`config.mk`:
```
export PLATFORM = asap7
export DESIGN_NAME = boot_loader
export DESIGN_NICKNAME = d
export VERILOG_FILES = /design/src/rtl/boot_loader.sv
export SDC_FILE = /design/constraint.sdc
export NUM_CORES = 1
export LEC_CHECK = 0
export BUFFER_PORTS_ARGS = -buffer_cell BUFx2_ASAP7_75t_R
export CORE_MARGIN = 1.5
export CORE_UTILIZATION = 30
export CORNER = WC
export DETAILED_ROUTE_END_ITERATION = 8
export GPL_TIMING_DRIVEN = 0
export PLACE_DENSITY = 0.47
export REMOVE_ABC_BUFFERS = 1
export SLEW_MARGIN = 40
export SYNTH_ARGS = -nofsm -noshare
export SYNTH_HDL_FRONTEND = slang
export SYNTH_SLANG_ARGS = --single-unit
```
`constraint.sdc`:
```
# times in ps, capacitances in fF
create_clock -name clk -period 740 [get_ports clk]
set_input_delay 74 -clock clk [delete_from_list [all_inputs] [get_ports clk]]
set_output_delay 74 -clock clk [all_outputs]
set_load 1 [all_outputs]
```
`src/rtl/boot_loader.sv`:
```
`default_nettype none
// ============================================================================
// Module   : boot_loader
// Purpose  : Byte-stream program loader. Receives a 16-bit little-endian word
//            count N followed by N*BPW image bytes over a valid/ready byte
//            interface. Each completed word is written little-endian into
//            instruction memory from address 0 upward. The CPU is held in
//            reset until the image is complete.
// Ports    : clk, rst        - clock (rising edge), async active-high reset
//            in_data/valid   - image byte stream input
//            in_ready        - byte accepted when in_valid & in_ready
//            imem_we/addr/wdata - instruction memory write port (1 cycle/word)
//            cpu_hold        - high keeps the CPU in reset
//            load_done       - image loaded, CPU running
//            overflow        - sticky, image longer than memory depth
//            words_loaded    - words written during the current load
//            reload          - start a new load (honoured only when done)
// Revision : 1.0 - initial release
// ============================================================================
module boot_loader #(
   parameter int DATA_W = 32,
   parameter int ADDR_W = 10
) (
   input  logic              clk,
   input  logic              rst,
   input  logic [7:0]        in_data,
   input  logic              in_valid,
   output logic              in_ready,
   output logic              imem_we,
   output logic [ADDR_W-1:0] imem_addr,
   output logic [DATA_W-1:0] imem_wdata,
   output logic              cpu_hold,
   output logic              load_done,
   output logic              overflow,
   output logic [15:0]       words_loaded,
   input  logic              reload
);

   localparam int BPW    = DATA_W / 8;
   localparam int BIDX_W = (BPW > 1) ? $clog2(BPW) : 1;

   localparam logic [BIDX_W-1:0] c_LAST_BYTE = BIDX_W'(BPW - 1);
   // Wide enough to hold 2^ADDR_W without wrapping.
   localparam logic [32:0]       c_DEPTH     = 33'd1 << ADDR_W;

   typedef enum logic [1:0] {
      HDR_LO = 2'd0,
      HDR_HI = 2'd1,
      DATA   = 2'd2,
      DONE   = 2'd3
   } state_t;

   state_t              r_state,     w_state;
   logic [15:0]         r_n,         w_n;
   logic [BIDX_W-1:0]   r_byte_idx,  w_byte_idx;
   logic [15:0]         r_word_idx,  w_word_idx;
   logic [DATA_W-1:0]   r_word,      w_word;
   logic                r_we,        w_we;
   logic [ADDR_W-1:0]   r_addr,      w_addr;
   logic [DATA_W-1:0]   r_wdata,     w_wdata;
   logic                r_hold,      w_hold;
   logic                r_done,      w_done;
   logic                r_ovf,       w_ovf;
   logic [15:0]         r_loaded,    w_loaded;
   logic                r_ready,     w_ready;

   logic                w_accept;
   logic [DATA_W-1:0]   w_asm;
   logic                w_in_range;
   logic                w_last_word;

   assign w_accept    = in_valid & r_ready;
   assign w_in_range  = ({17'd0, r_word_idx} < c_DEPTH);
   assign w_last_word = (r_word_idx == (r_n - 16'd1));

   // Partial word with the incoming byte dropped into its lane.
   always_comb begin
      w_asm = r_word;
      w_asm[8*r_byte_idx +: 8] = in_data;
   end

   always_comb begin
      w_state    = r_state;
      w_n        = r_n;
      w_byte_idx = r_byte_idx;
      w_word_idx = r_word_idx;
      w_word     = r_word;
      w_we       = 1'b0;
      w_addr     = r_addr;
      w_wdata    = r_wdata;
      w_hold     = r_hold;
      w_done     = r_done;
      w_ovf      = r_ovf;
      w_loaded   = r_loaded;

      case (r_state)
         HDR_LO: begin
            if (w_accept) begin
               w_n[7:0] = in_data;
               w_state  = HDR_HI;
            end
         end
         HDR_HI: begin
            if (w_accept) begin
               w_n[15:8]  = in_data;
               w_byte_idx = '0;
               w_word_idx = '0;
               w_word     = '0;
               w_state    = ({in_data, r_n[7:0]} == 16'd0) ? DONE : DATA;
            end
         end
         DATA: begin
            if (w_accept) begin
               if (r_byte_idx == c_LAST_BYTE) begin
                  w_byte_idx = '0;
                  w_word     = '0;
                  w_word_idx = r_word_idx + 16'd1;
                  if (w_in_range) begin
                     w_we     = 1'b1;
                     w_addr   = r_word_idx[ADDR_W-1:0];
                     w_wdata  = w_asm;
                     w_loaded = r_loaded + 16'd1;
                  end else begin
                     // Excess words are drained but never written.
                     w_ovf = 1'b1;
                  end
                  if (w_last_word) begin
                     w_state = DONE;
                  end
               end else begin
                  w_word     = w_asm;
                  w_byte_idx = r_byte_idx + BIDX_W'(1);
               end
            end
         end
         DONE: begin
            if (reload) begin
               w_state    = HDR_LO;
               w_hold     = 1'b1;
               w_done     = 1'b0;
               w_ovf      = 1'b0;
               w_loaded   = '0;
               w_n        = '0;
               w_byte_idx = '0;
               w_word_idx = '0;
               w_word     = '0;
            end else begin
               // One cycle after entry, so the final write lands while held.
               w_hold = 1'b0;
               w_done = 1'b1;
            end
         end
         default: begin
            w_state = HDR_LO;
         end
      endcase

      // Registered copy of the next state's decode keeps in_ready glitch-free.
      w_ready = (w_state != DONE);
   end

   always_ff @(posedge clk or posedge rst) begin
      if (rst) begin
         r_state    <= HDR_LO;
         r_n        <= '0;
         r_byte_idx <= '0;
         r_word_idx <= '0;
         r_word     <= '0;
         r_we       <= 1'b0;
         r_addr     <= '0;
         r_wdata    <= '0;
         r_hold     <= 1'b1;
         r_done     <= 1'b0;
         r_ovf      <= 1'b0;
         r_loaded   <= '0;
         r_ready    <= 1'b1;
      end else begin
         r_state    <= w_state;
         r_n        <= w_n;
         r_byte_idx <= w_byte_idx;
         r_word_idx <= w_word_idx;
         r_word     <= w_word;
         r_we       <= w_we;
         r_addr     <= w_addr;
         r_wdata    <= w_wdata;
         r_hold     <= w_hold;
         r_done     <= w_done;
         r_ovf      <= w_ovf;
         r_loaded   <= w_loaded;
         r_ready    <= w_ready;
      end
   end

   assign in_ready     = r_ready;
   assign imem_we      = r_we;
   assign imem_addr    = r_addr;
   assign imem_wdata   = r_wdata;
   assign cpu_hold     = r_hold;
   assign load_done    = r_done;
   assign overflow     = r_ovf;
   assign words_loaded = r_loaded;

endmodule
`default_nettype wire

```
==> results of run 1 <==
-- worst max-delay path: cells and delay by family, from the launching register on --
family	cells	cell delay, ps
buf+inv	1	50
simple gates	5	374
xor+xnor	1	25
flops	1	131
compound gates	1	91
-- final cells by class --
cell class / instances / area [µm²] / share of cell area
clock buffers: 18 / 3.44 / 0.0308
clock inverters: 14 / 1.81 / 0.0162
inverters: 115 / 5.13 / 0.0459
multi-input cells: 339 / 35.9 / 0.321
flip-flops and latches: 123 / 46.6 / 0.417
well taps: 128 / 3.73 / 0.0334
tie cells: 123 / 5.38 / 0.0481
repair buffers: 104 / 9.71 / 0.0869
-- path summary, 6_finish.rpt --
path / startpoint / endpoint / slack (ps)
hold / removal: in_data[2] / r_word[10]$_DFFE_PP0P_ / 6
setup / recovery: r_byte_idx[1]$_DFFE_PP0P_ / words_loaded[15]$_DFFE_PP0P_ / 31
min in group asynchronous: rst / r_n[14]$_DFFE_PP0P_ / 8
setup reg to reg: r_byte_idx[1]$_DFFE_PP0P_ / words_loaded[15]$_DFFE_PP0P_ / 31
max in group asynchronous: rst / cpu_hold$_DFFE_PP1P_ / 603
hold reg to reg: overflow$_DFFE_PP0P_ / overflow$_DFFE_PP0P_ / 93
-- repair_timing --
| action | in CTS | in global routing |
|---|---|---|
| endpoints found under the hold margin | 16 | 3 |
| setup buffers | 0 | 0 |
| hold buffers | 2 | 2 |
-- per-stage QoR --
stage	power, mW	util
final	0.653	0.370
after global routing	0.683	0.370
after CTS	0.660	0.369
after detailed placement	0.501	0.351
after global placement	0.490	0.338
after floorplan	0.422	-
-- state kept, by name, indices dropped and copies added (netlist names) --
signal and cells:
r_state 2, overflow 1, in_ready 1, r_word 24
imem_we 1, words_loaded 16, imem_addr 10, load_done 1
r_n 16, r_byte_idx 2, imem_wdata 32, r_word_idx 16
cpu_hold 1
-- cells in the final DEF (no fill, tap or decap), types with 14 or more instances in the layout --
cell	instances
TIEHIx1	123
OR4x1	15
AO32x1	27
AO21x1	21
NAND2x1	20
OAI21x1	18
DFFASRHQNx1	123
AND2x2	22
OR3x1	19
BUFx2	79
XNOR2x2	20
INVx1	112
BUFx3	14
OR2x2	14
OR5x1	33
AND3x1	37
BUFx10	16
OA21x2	43
-- power breakdown --
part / switching [mW] / total (mW) / internal, mW
registers: 0.0304 / 0.231 / 0.201
logic: 0.127 / 0.264 / 0.136
clock network: 0.0733 / 0.158 / 0.0846
-- cells by family (layout without fill, tap and decap cells) --
| kind of cell | count (synthesis) | after routing |
|---|---|---|
| AO/OA/AOI/OAI | 126 | 126 |
| XOR/XNOR | 30 | 30 |
| buffers and inverters | 177 | 251 |
| flip-flops | 123 | 123 |
| other | 1 | 123 |
| AND/OR/NAND/NOR | 183 | 183 |
-- per-layer routing --
layer | up-vias | wire [µm]
M6 | 0 | 0
M2 | 3726 | 915
M5 | 0 | 32
M3 | 257 | 936
M7 | - | 0
M1 | 2393 | -
M4 | 45 | 148
==> impl_metrics.ini, run 1 <==
[placement]
placedInstanceArea_um2 = 106
dpl.cell_count = 928
hpwl_mm = 1.45
io_buffers = 74
routabilityCongestion = 0.532
pre_cts_ws_ps = 42.1

[cells_and_area]
syn_to_final_growth_pct = 21.0
finalNetCount = 835
finish.instance_area_um2 = 112
nFillCells = 1556
n_antenna_cell = 0
drive_gt1_frac = 0.303
fin_cells = 964

[yosys]
synth_top_area_frac = 0.505
ys_async_sr_fraction = 1.00
netlist_top_cells_count = DFFASRHQNx1, INVx1, BUFx2, OA21x2, AND3x1
synth_most_common_cell = DFFASRHQNx1
synthAdderAreaFrac = 0
synth_comb_area_leader = simple AND/OR/NAND/NOR gates
yosys.area_share.simple = 0.189
syn_inst = 640
yosysWarnings = 1
avgSynthCellArea_um2 = 0.144
synth_compound_area_frac = 0.147
yosysTopAreaCell = DFFASRHQNx1
synth_ff_type = DFFASRHQNx1
ys_seq_elements = 123
seq_area_frac_synth = 0.505
syn_area_um2 = 92.4
synth-xor-area-share = 0.0524
synth_cell_type_count = 31
synth.area.top_cells = DFFASRHQNx1, INVx1, OA21x2, BUFx2, OR5x1

[global_route]
grt_pass1_vias = 5545
gr-usage-m4 = 0.0214
m2_usage = 0.146
grt_pass1_wl_mm = 3.13
grt_max_degree = 29
overflow = 0
groute.usage.overall = 0.0582
grt.m3_usage = 0.106
grt.busiest_layer = M2

[clock_tree]
htree_levels = 4
cts_root_buf = BUFx4
clockBufferDepth = 2
cts.clk_slew.worst_paths_ps = 25
ctsResizeCount = 0
cts_buffers = 17
cts_tree = built
worstSkewPairLatency_ps = 125
cts.sinks = 123

[die]
core-area_um2 = 302
initial_core_util = 0.305
std_cell_rows = 64
die_h_um = 20.5
ios = 75
die_w_um = 20.5
fp.dieArea_um2 = 422

[timing]
fin_ws_ps = 30.8
slew_viol_final = 0
finalSetupTns_ps = 0
period_needed_ps = 709
rsz0062_at_grt = no
finalSetupViolations = 0
relSlewSlack = 0.427
tightest_slew_ps = 183
hold_violations = 0
max_freq_mhz = 1410
hold_ws_ps = 6.03
period_share = 0.958
fin_skew_ps = 9.55

[worst_setup_path]
path_class = register to register
path_cells = BUFx6f -> OR2x2 -> OR5x1 -> AO32x1 -> OR3x1 -> OR5x1 -> XNOR2x1 -> AND2x4
cp_common_cell = OR5x1
worstSetupEndpointType = register
critPathMaxStageDelay_ps = 131
cp_max_fo = 10
worstRegToRegCells = 8
crit_arrival_ps = 799
start_kind = register
cp_slowest_cell = DFFASRHQNx1
cp_data_required_time_ps = 830

[power_and_ir_drop]
leakage_nw = 1130
vdd_drop_max_mv = 2.36
power_density_nw_per_um2 = 5840

[route]
ant_nets = 0
vias = 6421
drt_iter0_drc = 171
drc = 0
drt_wl_total_mm = 2.03
drt-pass1-iter-count = 3
via_per_inst = 6.66
post_drt_wl_per_cell_um = 2.11

[run]
maxCapViolCount = 0

[run_status]
status = complete, no violations

[worst_hold_path]
hold_depth = 2
hold_path_class = input pin to register
No activity file was read; power rests on OpenSTA's default activity.
==> inputs of run 2 (changes only) <==
- RECOVER_POWER: unset -> 50
- REMOVE_ABC_BUFFERS: 1 -> unset
==> run 2 against run 1 <==
  * Die area unchanged
  * Clock power up 8%
  * Worst hold slack worse by 0.50 ps
  * First-iteration DRC count up 17%
  * Final area up 0.85%
  * Global-route usage up 0.39 points
==> impl_metrics.ini, run 2 (synthesized netlist as in run 1, its figures left out) <==
[run_status]
status = complete, no violations

[worst_setup_path]
start_kind = register
r2r_start = r_byte_idx[0]$_DFFE_PP0P_
startpoint = r_byte_idx[0]$_DFFE_PP0P_
cp_max_fo = 10
path_class = register to register
crit_arrival_ps = 741
critPathMaxStageDelay_ps = 112
cp_common_cell = BUFx6f
cp_slowest_cell = OR5x1
cp_top_family = simple AND/OR/NAND/NOR gates
cp_data_required_time_ps = 830
worstSetupEndpointType = register
critPathBufInv = 3
path_cells = OR2x2 -> OR5x1 -> AO32x1 -> BUFx6f -> OR3x1 -> BUFx6f -> OR4x1 -> NAND2x1 -> OA211x2 -> BUFx3

[die]
std_cell_rows = 64
die_w_um = 20.5
die_h_um = 20.5
ios = 75
core-area_um2 = 302
initial_core_util = 0.305
fp.dieArea_um2 = 422

[timing]
finalSetupViolations = 0
hold_violations = 0
slew_viol_final = 0
fin_skew_ps = 8.78
period_share = 0.880
tightest_slew_ps = 223
max_freq_mhz = 1540
hold_ws_ps = 5.53
fin_ws_ps = 88.7
finalSetupTns_ps = 0
period_needed_ps = 651
rsz0062_at_grt = no
relSlewSlack = 0.302

[clock_tree]
postCtsSetupBuffers = 0
cts.sinks = 123
cts_buffers = 17
cts.clk_slew.worst_paths_ps = 23
cts_tree = built
cts_root_buf = BUFx4
worstSkewPairLatency_ps = 125
htree_levels = 4
clockBufferDepth = 2

[route]
drc = 0
post_drt_wl_per_cell_um = 2.14
wl_m4_um = 138
ant_nets = 0
drt-pass1-iter-count = 4
drt_iter0_drc = 200
vias = 6655
wl_m3_um = 992
wl_m2_um = 958
drt_wl_total_mm = 2.15
via_per_inst = 6.63

[power_and_ir_drop]
internal-power_uw = 445
total_power_uw = 678
p_comb_frac = 0.416
power_density_nw_per_um2 = 6020
switching_share = 0.343
vdd_drop_max_mv = 1.50
clockPowerShare = 0.250
leakage_nw = 1140
seq_power_share = 0.334
p_sw_uw = 232

[worst_hold_path]
hold_path_class = input pin to register
hold_start = in_data[5]

[global_route]
overflow = 0
grt_max_degree = 32
grt.busiest_layer = M2
grt.m3_usage = 0.115
m2_usage = 0.154
grt_pass1_wl_mm = 3.32
grt_pass1_vias = 5903
gr-usage-m4 = 0.0175
groute.usage.overall = 0.0621

[placement]
pre_cts_ws_ps = 97.3
placedInstanceArea_um2 = 108
io_buffers = 74
hpwl_mm = 1.57
dpl.cell_count = 968
routabilityCongestion = 0.529

[cells_and_area]
final_common_cell = BUFx2
largest_reg_flops = 32
n_antenna_cell = 0
seq_area_um2 = 46.6
mostFrequentLayoutCells = BUFx2, DFFASRHQNx1, TIEHIx1
syn_to_final_growth_pct = 22.0
finalNetCount = 875
multiInputGateArea_um2 = 35.9
nFillCells = 1647
drive_gt1_frac = 0.332
finish.instance_area_um2 = 113
final_core_util = 0.373
fin_cells = 1004

[run]
maxCapViolCount = 0
-- run 2: final cells by class --
class                      instances  area share
clock buffer                      22      0.0384
tap                              128      0.0331
buffer                            62      0.0419
timing repair buffer              82      0.0530
inverter                         115      0.0448
multi-input combinational        339       0.319
sequential                       123       0.414
tie                              123      0.0477
clock inverter                    10     0.00854
-- run 2: worst reg2reg max path, stage delays in order (launching register included) --
cell	delay, ps
DFFASRHQNx1	108
OR2x2	53
OR5x1	112
AO32x1	72
BUFx6f	34
OR3x1	50
BUFx6f	35
OR4x1	68
NAND2x1	19
OA211x2	41
BUFx3	25
-- run 2: power by group through the flow --
stage / Clock, mW / Sequential, mW / Combinational (mW)
5_1_grt: 0.179 / 0.229 / 0.301
6_report: 0.170 / 0.227 / 0.282
4_1_cts: 0.173 / 0.227 / 0.286
2_1_floorplan: 0 / 0.226 / 0.218
3_5_place_dp: 0 / 0.230 / 0.285
3_3_place_gp: 0 / 0.230 / 0.283
-- run 2: repair_timing --
action / CTS / global route
endpoints found under the hold margin: 18 / 1
hold buffers: 3 / 1
gates resized for setup: 0 / 0
-- run 2: final timing paths --
| kind | to | slack [ps] | cells past startpoint |
|---|---|---|---|
| worst max-delay path | words_loaded[8]$_DFFE_PP0P_ | 89 | 10 |
| worst min-delay path | r_word[13]$_DFFE_PP0P_ | 6 | 2 |
| worst max register to register | words_loaded[8]$_DFFE_PP0P_ | 89 | 10 |
| worst min register to register | overflow$_DFFE_PP0P_ | 85 | 1 |
| max in group asynchronous | cpu_hold$_DFFE_PP1P_ | 140 | 7 |
| min in group asynchronous | words_loaded[6]$_DFFE_PP0P_ | 58 | 4 |
-- run 2: layer usage --
metal  part of all wire  up-vias
M7                    0        -
M6                    0        0
M5                0.027        0
M4                0.064       54
M3                 0.46      279
M2                 0.45     3849
M1                    -     2473
==> inputs of run 3 (changes only) <==
- CELL_PAD_IN_SITES_DETAIL_PLACEMENT: unset -> 1
- CELL_PAD_IN_SITES_GLOBAL_PLACEMENT: unset -> 1
- PLACE_DENSITY: 0.47 -> 0.55
==> run 3 against run 2 <==
  * Setup slack improved by 2.3 ps
  * Critical endpoint unchanged
  * Final cell count barely moved
  * Die area did not move
  * Global-route usage rose by 0.23 points
  * Highest routed layer unchanged
  * Total power fell by 0.16%
==> impl_metrics.ini, run 3 (synthesized netlist as in run 1, its figures left out) <==
[cells_and_area]
largest_reg_flops = 32
seq_area_um2 = 46.6
final_common_cell = BUFx2
multiInputGateArea_um2 = 35.9
drive_gt1_frac = 0.331
nFillCells = 1796
fin_cells = 1003
final_core_util = 0.372
finalNetCount = 874
syn_to_final_growth_pct = 21.8
n_antenna_cell = 0
mostFrequentLayoutCells = BUFx2, DFFASRHQNx1, TIEHIx1

[worst_hold_path]
hold_path_class = input pin to register
hold_start = reload

[die]
die_h_um = 20.5
core-area_um2 = 302
die_w_um = 20.5
std_cell_rows = 64
initial_core_util = 0.305
fp.dieArea_um2 = 422
ios = 75

[timing]
fin_ws_ps = 91.0
tightest_slew_ps = 249
max_freq_mhz = 1540
fin_skew_ps = 8.81
period_needed_ps = 649
finalSetupTns_ps = 0
slew_viol_final = 0
period_share = 0.877
rsz0062_at_grt = no
finalSetupViolations = 0
hold_violations = 0
relSlewSlack = 0.223

[power_and_ir_drop]
total_power_uw = 677
vdd_drop_max_mv = 1.52
leakage_nw = 1140
power_density_nw_per_um2 = 6020

[worst_setup_path]
r2r_end = words_loaded[8]$_DFFE_PP0P_
cp_top_family = simple AND/OR/NAND/NOR gates
critPathBufInv = 3
path_class = register to register
rrSetupSlack_ps = 91
cp_max_fo = 10
path_depth = 10
cp_data_required_time_ps = 830
start_kind = register
worstRegToRegCells = 10
r2r_start = r_byte_idx[0]$_DFFE_PP0P_
worstSetupEndpoint = words_loaded[8]$_DFFE_PP0P_
startpoint = r_byte_idx[0]$_DFFE_PP0P_
worstSetupEndpointType = register
cp_slowest_cell = OR5x1
crit_arrival_ps = 739
cp_common_cell = BUFx6f
critPathMaxStageDelay_ps = 110
path_cells = OR2x2 -> OR5x1 -> AO32x1 -> BUFx6f -> OR3x1 -> BUFx6f -> OR4x1 -> NAND2x1 -> OA211x2 -> BUFx3

[global_route]
grt_max_degree = 34
grt_pass1_wl_mm = 3.47
groute.usage.overall = 0.0644
grt_pass1_vias = 6524
m2_usage = 0.139
gr-usage-m4 = 0.0177
grt.m3_usage = 0.137
overflow = 0
grt.busiest_layer = M2

[route]
drt-pass1-iter-count = 3
wl_m3_mm = 1.15
drc = 0
drt_iter0_drc = 128
wl_m4_um = 117
via_per_inst = 6.66
post_drt_wl_per_cell_um = 2.24
ant_nets = 0
drt_wl_total_mm = 2.24
vias = 6680
wl_m2_um = 901

[run_status]
status = complete, no violations

[placement]
hpwl_mm = 1.65
dpl.cell_count = 968
pre_cts_ws_ps = 96.1
io_buffers = 74
routabilityCongestion = 0.552

[clock_tree]
cts_root_buf = BUFx4
cts.clk_slew.worst_paths_ps = 23
clockBufferDepth = 2
ctsResizeCount = 0
worstSkewPairLatency_ps = 125
htree_levels = 4
cts_buffers = 17
cts_tree = built
cts.sinks = 123

[run]
maxCapViolCount = 0
run 3: cell types whose count changed in the layout (fill, tap and decap cells not counted):
cell / change
INVx4: -2
INVx3: +3
BUFx8: -1
BUFx4f: -1
run 3: worst min-delay path, delay by kind of cell:
family	cells	cell delay, ps
buf+inv	1	28
simple gates	1	36
compound gates	1	13
run 3: worst min path at each step:
| stage | slack (ps) | cells past startpoint | to |
|---|---|---|---|
| 5_1_grt | 0.1 | 2 | r_word[13]$_DFFE_PP0P_ |
| 3_5_place_dp | 87 | 1 | overflow$_DFFE_PP0P_ |
| 6_report | 5 | 3 | overflow$_DFFE_PP0P_ |
| 3_3_place_gp | 86 | 1 | overflow$_DFFE_PP0P_ |
| 2_1_floorplan | 81 | 1 | overflow$_DFFE_PP0P_ |
| 4_1_cts | 3 | 3 | overflow$_DFFE_PP0P_ |
run 3: area by class of cell:
| cell class | count | area share |
|---|---|---|
| Tie cell | 123 | 0.0478 |
| Tap cell | 128 | 0.0332 |
| Multi-Input combinational cell | 339 | 0.319 |
| Clock buffer | 21 | 0.0370 |
| Clock inverter | 11 | 0.00895 |
| Timing Repair Buffer | 81 | 0.0525 |
| Buffer | 62 | 0.0416 |
| Sequential cell | 123 | 0.415 |
| Inverter | 115 | 0.0449 |
run 3: per-layer routing:
metal / up-vias / share of wire
M4: 76 / 0.052
M2: 3863 / 0.40
M1: 2471 / -
M7: - / 0
M6: 0 / 0
M5: 0 / 0.031
M3: 270 / 0.51
run 3: through the flow:
step | instance area, µm² | hold WS, ps
4_1_cts | 113 | 2.64
5_1_grt | 112 | 0.128
3_5_place_dp | 108 | 86.6
3_3_place_gp | 107 | 85.6
2_1_floorplan | 97.7 | 80.7
6_report | 112 | 5.08
run 3: repair_timing:
action | CTS | global route
endpoints found under the hold margin | 10 | 1
setup buffers | 0 | 0
hold buffers | 2 | 1
run 3: report_power, final:
group | internal [mW] | total [mW] | switching, mW | leakage, nW
sequential | 0.201 | 0.227 | 0.0261 | 256
clock | 0.0976 | 0.168 | 0.0699 | 102
combinational | 0.143 | 0.283 | 0.139 | 779
